**src/rtl/dram_pkg.sv**
```systemverilog
// Shared DRAM controller definitions: command encodings driven on the
// cmd bus and the state encoding of the refresh engine FSM.
package dram_pkg;

    localparam logic [1:0] CMD_NOP     = 2'b00;
    localparam logic [1:0] CMD_READ    = 2'b01;
    localparam logic [1:0] CMD_WRITE   = 2'b10;
    localparam logic [1:0] CMD_REFRESH = 2'b11;

    typedef enum logic [2:0] {
        IDLE     = 3'd0,
        WAIT_GNT = 3'd1,
        REQ      = 3'd2,
        REL      = 3'd3,
        NEXT     = 3'd4
    } ref_state_e;

endpackage

```
**src/rtl/dram_refresh_timer.sv**
```systemverilog
// Refresh interval timer: free-running down-counter that emits a one-cycle
// expire pulse while it sits at zero, then reloads REFRESH_INTERVAL-1.
module dram_refresh_timer #(
    parameter int REFRESH_INTERVAL = 1024
) (
    input  logic clk,
    input  logic rst_b,
    output logic expire
);

    localparam int CNT_W = (REFRESH_INTERVAL > 1) ? $clog2(REFRESH_INTERVAL) : 1;
    localparam logic [CNT_W-1:0] RELOAD = CNT_W'(REFRESH_INTERVAL - 1);

    logic [CNT_W-1:0] cnt_q, cnt_d;

    // Terminal-count compare and reload / decrement selection
    always_comb begin
        expire = (cnt_q == '0);
        cnt_d  = expire ? RELOAD : cnt_q - CNT_W'(1);
    end

    // Counter register, starts a full interval out of reset
    always_ff @(posedge clk or negedge rst_b) begin
        if (!rst_b) cnt_q <= RELOAD;
        else        cnt_q <= cnt_d;
    end

endmodule

```
**src/rtl/dram_refresh_ctrl.sv**
```systemverilog
// Periodic DRAM refresh engine. Tracks postponed refresh events, requests
// the bus from the access FSM and, once granted, issues one REFRESH per bank
// for the current row over the cmd_req/cmd_ack four-phase handshake.
// Optional build macro DRAM_REFRESH_STATS_EN enables the refresh_cnt
// completed-row counter; without it refresh_cnt reads as 0.
//
//   state    | meaning
//   ---------+-----------------------------------------------
//   IDLE     | no refresh pending
//   WAIT_GNT | refresh pending, waiting for access FSM grant
//   REQ      | cmd_req high with CMD_REFRESH, waiting for ack
//   REL      | cmd_req low, waiting for ack to drop
//   NEXT     | advance bank, or finish the row
module dram_refresh_ctrl
    import dram_pkg::*;
#(
    parameter int NUM_OF_BANKS     = 8,
    parameter int NUM_OF_ROWS      = 128,
    parameter int REFRESH_INTERVAL = 1024,
    parameter int MAX_POSTPONE     = 4,
    localparam int BANK_W = $clog2(NUM_OF_BANKS),
    localparam int ROW_W  = $clog2(NUM_OF_ROWS)
) (
    input  logic              clk,
    input  logic              rst_b,
    input  logic              ref_gnt,
    input  logic              cmd_ack,
    output logic              cmd_req,
    output logic [1:0]        cmd,
    output logic [BANK_W-1:0] ref_bank_id,
    output logic [ROW_W-1:0]  ref_row_id,
    output logic              refresh_flag,
    output logic              refresh_urgent,
    output logic              refresh_busy,
    output logic              refresh_overrun,
    output logic [15:0]       refresh_cnt
);

    localparam int PEND_W = $clog2(MAX_POSTPONE + 1);
    localparam logic [PEND_W-1:0] PEND_MAX  = PEND_W'(MAX_POSTPONE);
    localparam logic [BANK_W-1:0] LAST_BANK = BANK_W'(NUM_OF_BANKS - 1);
    localparam logic [ROW_W-1:0]  LAST_ROW  = ROW_W'(NUM_OF_ROWS - 1);

    ref_state_e        state_q, state_d;
    logic [PEND_W-1:0] pending_q, pending_d;
    logic [BANK_W-1:0] bank_q, bank_d;
    logic [ROW_W-1:0]  row_q, row_d;
    logic              flag_q, urgent_q, busy_q, overrun_q, overrun_d;
    logic              expire, row_done;

    dram_refresh_timer #(
        .REFRESH_INTERVAL(REFRESH_INTERVAL)
    ) u_timer (
        .clk    (clk),
        .rst_b  (rst_b),
        .expire (expire)
    );

    // Pending-event bookkeeping; a simultaneous expire and row_done cancel out
    always_comb begin
        pending_d = pending_q;
        overrun_d = overrun_q;
        if (expire && !row_done) begin
            if (pending_q == PEND_MAX) overrun_d = 1'b1;
            else                       pending_d = pending_q + PEND_W'(1);
        end else if (!expire && row_done) begin
            pending_d = pending_q - PEND_W'(1);
        end
    end

    // FSM state register
    always_ff @(posedge clk or negedge rst_b) begin
        if (!rst_b) state_q <= IDLE;
        else        state_q <= state_d;
    end

    // FSM next-state logic; end of row looks at the post-update pending count
    always_comb begin
        state_d = state_q;
        case (state_q)
            IDLE:     if (flag_q)   state_d = WAIT_GNT;
            WAIT_GNT: if (ref_gnt)  state_d = REQ;
            REQ:      if (cmd_ack)  state_d = REL;
            REL:      if (!cmd_ack) state_d = NEXT;
            NEXT: begin
                if (bank_q != LAST_BANK)   state_d = REQ;
                else if (pending_d != '0)  state_d = WAIT_GNT;
                else                       state_d = IDLE;
            end
            default:                  state_d = IDLE;
        endcase
    end

    // FSM outputs: handshake request, command code and end-of-row strobe
    always_comb begin
        cmd_req  = (state_q == REQ);
        cmd      = cmd_req ? CMD_REFRESH : CMD_NOP;
        row_done = (state_q == NEXT) && (bank_q == LAST_BANK);
    end

    // Bank / row address advance
    always_comb begin
        bank_d = bank_q;
        row_d  = row_q;
        if (state_q == NEXT) begin
            if (bank_q != LAST_BANK) begin
                bank_d = bank_q + BANK_W'(1);
            end else begin
                bank_d = '0;
                row_d  = (row_q == LAST_ROW) ? '0 : row_q + ROW_W'(1);
            end
        end
    end

    // Datapath and registered status flags
    always_ff @(posedge clk or negedge rst_b) begin
        if (!rst_b) begin
            pending_q <= '0;
            overrun_q <= 1'b0;
            bank_q    <= '0;
            row_q     <= '0;
            flag_q    <= 1'b0;
            urgent_q  <= 1'b0;
            busy_q    <= 1'b0;
        end else begin
            pending_q <= pending_d;
            overrun_q <= overrun_d;
            bank_q    <= bank_d;
            row_q     <= row_d;
            flag_q    <= (pending_d != '0);
            urgent_q  <= (pending_d == PEND_MAX);
            busy_q    <= (state_d != IDLE);
        end
    end

`ifdef DRAM_REFRESH_STATS_EN
    logic [15:0] stat_cnt_q;

    // Completed-row counter, saturating
    always_ff @(posedge clk or negedge rst_b) begin
        if (!rst_b)                                stat_cnt_q <= 16'd0;
        else if (row_done && stat_cnt_q != 16'hFFFF) stat_cnt_q <= stat_cnt_q + 16'd1;
    end

    assign refresh_cnt = stat_cnt_q;
`else
    assign refresh_cnt = 16'd0;
`endif

    assign ref_bank_id     = bank_q;
    assign ref_row_id      = row_q;
    assign refresh_flag    = flag_q;
    assign refresh_urgent  = urgent_q;
    assign refresh_busy    = busy_q;
    assign refresh_overrun = overrun_q;

endmodule

```
**config.mk**
```make
export PLATFORM = asap7
export DESIGN_NAME = dram_refresh_ctrl
export DESIGN_NICKNAME = d
export VERILOG_FILES = /design/src/rtl/dram_pkg.sv /design/src/rtl/dram_refresh_timer.sv /design/src/rtl/dram_refresh_ctrl.sv
export SDC_FILE = /design/constraint.sdc
export NUM_CORES = 1
export LEC_CHECK = 0
export ABC_AREA = 1
export BUFFER_PORTS_ARGS = -buffer_cell BUFx2_ASAP7_75t_R
export CORE_ASPECT_RATIO = 1.2
export CORE_UTILIZATION = 44
export CORNER = WC
export CTS_CLUSTER_SIZE = 28
export DETAILED_ROUTE_END_ITERATION = 6
export HOLD_SLACK_MARGIN = 12.0
export MAX_ROUTING_LAYER = M5
export PLACE_DENSITY = 0.79
export REMOVE_ABC_BUFFERS = 1
export SETUP_SLACK_MARGIN = 50.0
export SYNTH_ARGS = -nofsm -noshare
export SYNTH_HDL_FRONTEND = slang
export SYNTH_HIERARCHICAL = 1
export SYNTH_MINIMUM_KEEP_SIZE = 0
export SYNTH_SLANG_ARGS = --single-unit
export TNS_END_PERCENT = 30
```
**constraint.sdc**
```tcl
# times in ps, capacitances in fF
create_clock -name clk -period 511 [get_ports clk]
set_clock_uncertainty 10 [all_clocks]
set_input_delay 76.65 -clock clk [delete_from_list [all_inputs] [get_ports clk]]
set_output_delay 76.65 -clock clk [all_outputs]
set_load 0.5 [all_outputs]
```
==> impl_metrics.ini, run 1 <==
[synthesis]
yosys-top-cells-area = DFFASRHQNx1, XOR2x2, BUFx2
synth_area_um2 = 24.9
yosysTopAreaCellShare = 0.457
synth_most_common_cell = DFFASRHQNx1
synth.largest_area_cell = DFFASRHQNx1
synth_top_cells_by_count = DFFASRHQNx1, INVx1, BUFx2, NAND2x1, XOR2x2
ys.flop_type = DFFASRHQNx1
synth_cell_types = 27
ys_seq_area_frac = 0.457
ys_warn_count = 33
synthCells = 169
yosys_register_bits = 30
syn_avg_cell_area_um2 = 0.147
synth_async_sr_flop_share = 1.00

[grt]
grt_pass1_vias = 1474
track_usage = 0.0727
grt_pass1_wl_um = 632
overflow = 0
grt_max_degree = 31

[routing]
vias = 1524
drc = 0
first_pass_iters = 3
ant_nets = 0
wl_um = 377
drt_iter0_drc = 26
via_per_inst = 4.98
dr_wl_m4_um = 27
m2Wirelength_um = 128
wl_per_cell_um = 1.23
wl_m3_um = 194

[setup_path]
path_class = reg2reg
cp-startpoint = u_timer/cnt_q[0]
end_kind = flip-flop
r2r_end = refresh_busy
arrival_ps = 481
worstPathMaxFanout = 5
cp-start-kind = flip-flop
cp_common_cell = OAI21x1
r2r_slack_ps = 64
reg2reg_depth = 10
crit_path_top_delay_cell = DFFASRHQNx1
path_cells = NAND2x2, NOR2x2, AND4x2, INVx3, NAND3x2, AND2x2, OAI21x1, NAND2x1, OAI21x1, NAND3x1
worstReg2RegStart = u_timer/cnt_q[0]
max_stage_delay_ps = 109
critPathRequiredTime_ps = 545

[floorplan]
fp.coreArea_um2 = 55.1
dieArea_um2 = 90.8
rows = 30
die_x_um = 8.87
ios = 37
initial_core_util = 0.452
die_y_um = 10.2

[clock_network]
cts_sinks = 30
cts_buffers = 5
tritoncts = done
h-tree-depth = 2
cts-root-buf = BUFx2
path_clk_slew_ps = 43
clk_path_buf_depth = 2
clock_latency_ps = 74

[sta]
worst_pin_slew_ps = 230
report.final.slew_viol_count = 0
fin_tns_setup_ps = 0
fin_crit_sh = 0.874
relSlewSlack = 0.282
setup_viol = 0
timing.final.crit_period_ps = 447
hold_viol_final = 0
rsz0062_at_grt = no
max_freq_mhz = 2240

[placement]
gp_congestion = 0.541
port-buffer-count = 20
placed_cells = 278
dpl.hpwl_um = 289
dpl-instance-area_um2 = 29.0

[power]
p_per_area_nw_per_um2 = 4570
p_leak_nw = 341
ir_worst_vdd_mv = 1.33
power_w = 0.000144

[job]
drv_cap = 0

[final_layout]
fin_area_um2 = 31.6
drive_gt1_frac = 0.366
diodes = 0
finalNonFillerCells = 306
final_nets = 249
area_growth_pct = 26.9

[outcome]
status = finished clean

[worst_hold_path]
hold_path_class = in2async
critical path, delay by kind of cell, from the launching register on:
| family | cells | cell delay [ps] |
|---|---|---|
| flip-flops | 1 | 109 |
| AND/OR/NAND/NOR | 7 | 230 |
| AO/OA/AOI/OAI | 2 | 45 |
| buffers and inverters | 1 | 21 |
per-layer routing:
metal  up-vias  global-route usage  part of all wire
M4          28              0.0234             0.072
M2         827               0.109              0.34
M1         598                   -                 -
M6           0                   -                 0
M3          71               0.112              0.51
M7           -                   -                 0
M5           0              0.0306             0.069
final cells by class:
type / count / area, µm²
repair buffers: 44 / 3.28
clock buffers: 8 / 0.816
well taps: 60 / 1.75
flip-flops and latches: 30 / 11.4
fillers: 285 / 23.5
multi-input cells: 90 / 11.0
tie cells: 46 / 2.01
inverters: 28 / 1.36
through the flow:
| step | setup slack (ps) | utilization | hold WS, ps |
|---|---|---|---|
| global route | 48.0 | 0.573 | 25.3 |
| floorplan | 8.89 | - | 23.8 |
| global placement | 27.2 | 0.525 | 79.2 |
| finish | 64.4 | 0.573 | 24.8 |
| detailed placement | 20.5 | 0.525 | 80.1 |
| CTS | 45.7 | 0.552 | 13.1 |
sequential cells by signal, indices dropped and copies added (netlist names):
signal           cells
refresh_busy         1
refresh_overrun      1
refresh_flag         1
state_q              3
ref_bank_id          3
pending_q            3
refresh_urgent       1
ref_row_id           7
u_timer/cnt_q       10
logic make-up (layout without fill, tap and decap cells):
| group | count (synthesis) | after routing | synth area share |
|---|---|---|---|
| XOR/XNOR | 16 | 16 | 0.105 |
| other | 3 | 46 | 0.00527 |
| AND/OR/NAND/NOR | 57 | 57 | 0.251 |
| AO/OA/AOI/OAI | 17 | 17 | 0.0756 |
| buffers and inverters | 46 | 80 | 0.106 |
| flip-flops | 30 | 30 | 0.457 |
worst max-delay path by stage:
stage / cells after the start / to / slack [ps]
floorplan: 10 / refresh_busy / 9
finish: 10 / refresh_busy / 64
detailed placement: 10 / refresh_busy / 21
global route: 10 / ref_row_id[5] / 48
CTS: 10 / ref_row_id[5] / 46
global placement: 10 / refresh_busy / 27
cell usage in the layout (no fill, tap or decap), drive strengths merged:
| cell | netlist | final |
|---|---|---|
| NAND3 | 6 | 6 |
| NOR2 | 10 | 10 |
| OR4 | 1 | 1 |
| NOR3 | 1 | 1 |
| NAND2 | 22 | 22 |
| TIEHI | 2 | 30 |
| AND3 | 7 | 7 |
| OR3 | 3 | 3 |
| AO21 | 3 | 3 |
| XNOR2 | 3 | 3 |
| INV | 28 | 28 |
| DFFASRHQN | 30 | 30 |
| XOR2 | 13 | 13 |
| OA21 | 1 | 1 |
| AND2 | 3 | 3 |
| BUF | 18 | 52 |
| AOI21 | 5 | 5 |
| AND4 | 2 | 2 |
| AND5 | 1 | 1 |
| TIELO | 1 | 16 |
| OAI21 | 8 | 8 |
| OR2 | 1 | 1 |
power by group:
| group | switching [W] | total, W | leakage [nW] | internal [W] |
|---|---|---|---|---|
| clock | 0.0000177 | 0.0000385 | 13.2 | 0.0000208 |
| combinational | 0.0000253 | 0.0000494 | 258 | 0.0000239 |
| sequential | 0.00000679 | 0.0000566 | 70.4 | 0.0000497 |
| total | 0.0000498 | 0.000144 | 341 | 0.0000943 |
timing repair:
| action | in CTS | in global routing |
|---|---|---|
| endpoints found under the setup margin | 4 | 4 |
| endpoints found under the hold margin | 0 | 1 |
| hold buffers | 0 | 1 |
| pin swaps | 2 | 6 |
| setup buffers | 5 | 14 |
| gates resized for setup | 3 | 1 |
Note: power is estimated with default switching activity, not from simulation.
==> run 2, diff against run 1 <==
- CTS_BUF_LIST: not set -> BUFx2_ASAP7_75t_R
==> run 2 against run 1 <==
Via count decreased by 0.46%. Core utilization decreased by 0.48 points. Sequential cell count unchanged. Sequential share of layout area increased by 0.30 points.
==> impl_metrics.ini, run 2 (same netlist as run 1, synthesis figures left out) <==
[routing]
wl_um = 380
vias = 1517
ant_nets = 0
drt_iter0_drc = 18
drc = 0
wl_per_cell_um = 1.24
first_pass_iters = 3
via_per_inst = 4.94

[clock_network]
clock_latency_ps = 75
cts_sinks = 30
cts-root-buf = BUFx2
path_clk_slew_ps = 43
cts_buffers = 5
h-tree-depth = 2
tritoncts = done
clk_path_buf_depth = 2

[setup_path]
arrival_ps = 487
cp_top_family = simple AND/OR/NAND/NOR gates
worstReg2RegStart = u_timer/cnt_q[0]
crit_cells = 10
cp.buffers_inverters = 1
r2r_slack_ps = 59
cp-start-kind = flip-flop
r2r_end = refresh_busy
crit_end = refresh_busy
cp_common_cell = OAI21x1
path_class = reg2reg
critPathRequiredTime_ps = 546
end_kind = flip-flop
reg2reg_depth = 10
max_stage_delay_ps = 109
worstPathMaxFanout = 5
path_cells = NAND2x2, NOR2x2, AND4x2, INVx3, NAND3x2, AND2x2, OAI21x1, NAND2x1, OAI21x1, NAND3x1
cp-startpoint = u_timer/cnt_q[0]
crit_path_top_delay_cell = DFFASRHQNx1

[final_layout]
multi_input_area_um2 = 11.0
largest_register = u_timer/cnt_q
diodes = 0
mostFrequentLayoutCells = BUFx2, DFFASRHQNx1, TIEHIx1
area_growth_pct = 25.9
final_nets = 250
num-fill-cells = 287
finalNonFillerCells = 307
largest_reg_flops = 10
final_common_cell = BUFx2
drive_gt1_frac = 0.368
seqCellArea_um2 = 11.4

[sta]
relSlewSlack = 0.258
max_freq_mhz = 2210
fin_crit_sh = 0.885
worst_slack_ps = 58.8
hold_viol_final = 0
whs_ps = 19.9
setup_viol = 0
rsz0062_at_grt = yes
fin_tns_setup_ps = 0
report.final.slew_viol_count = 0
worst_pin_slew_ps = 237
timing.final.crit_period_ps = 452

[floorplan]
die_y_um = 10.2
die_x_um = 8.87
ios = 37
rows = 30
initial_core_util = 0.452
dieArea_um2 = 90.8
fp.coreArea_um2 = 55.1

[grt]
grt_max_degree = 31
grt_pass1_wl_um = 633
grt_pass1_vias = 1472
track_usage = 0.0730
overflow = 0

[outcome]
status = finished clean

[placement]
dpl.hpwl_um = 289
place_ws_ps = 20.5
gp_congestion = 0.541
placed_cells = 278
port-buffer-count = 20

[power]
swShare = 0.376
ir_worst_vdd_mv = 1.15
power_frac_comb = 0.357
p_per_area_nw_per_um2 = 4270
p_int_w = 0.0000832
power_w = 0.000134
pwr-share-seq = 0.432
pwr-share-clk = 0.211
p_leak_nw = 334
p_sw_w = 0.0000503

[worst_hold_path]
hold_path_class = in2async

[job]
drv_cap = 0
-- run 2: timing repair --
item	CTS	global route
hold buffers	0	1
setup buffers	5	15
setup endpoints to repair	4	4
gates resized for setup	3	1
pin swaps	2	5
endpoints found under the hold margin	0	1
-- run 2: per-layer routing --
metal	track usage	vias to the layer above	wire (µm)
M5	0.0306	0	27
M7	-	-	0
M3	0.112	66	193
M6	-	0	0
M4	0.0234	29	25
M1	-	601	-
M2	0.109	821	134
-- run 2: through the flow --
stage	utilization	cell area [µm²]
2_1_floorplan	-	25.5
4_1_cts	0.547	30.2
3_5_place_dp	0.525	29.0
5_1_grt	0.569	31.3
6_report	0.569	31.3
3_3_place_gp	0.525	29.0
-- run 2: power groups by stage --
stage | registers, W | logic [W] | clock network (W)
finish | 0.0000578 | 0.0000478 | 0.0000282
global route | 0.0000582 | 0.0000508 | 0.0000305
CTS | 0.0000584 | 0.0000445 | 0.0000289
detailed placement | 0.0000583 | 0.0000439 | 0
global placement | 0.0000582 | 0.0000435 | 0
floorplan | 0.0000593 | 0.0000290 | 0
-- run 2: worst min-delay path by stage --
stage	from	to	slack (ps)
after floorplan	rst_b	u_timer/cnt_q[0]	24
after global placement	u_timer/cnt_q[9]	u_timer/cnt_q[9]	79
after detailed placement	ref_row_id[5]	ref_row_id[5]	80
after CTS	cmd_ack	state_q[2]	13
after global routing	rst_b	ref_bank_id[0]	25
final	rst_b	state_q[1]	20
-- run 2: area by class of cell --
class                   count  area share
clock buffers               6      0.0140
clock inverters             2     0.00372
inverters                  28      0.0433
multi-input cells          90       0.351
flip-flops and latches     30       0.363
well taps                  60      0.0558
tie cells                  46      0.0642
repair buffers             45       0.105
-- run 2: worst reg2reg max path: stages, from the launching register on --
cell and delay (ps):
DFFASRHQNx1 109, NAND2x2 26, NOR2x2 19, AND4x2 65, INVx3 21, NAND3x2 39
AND2x2 42, OAI21x1 21, NAND2x1 24, OAI21x1 24, NAND3x1 23
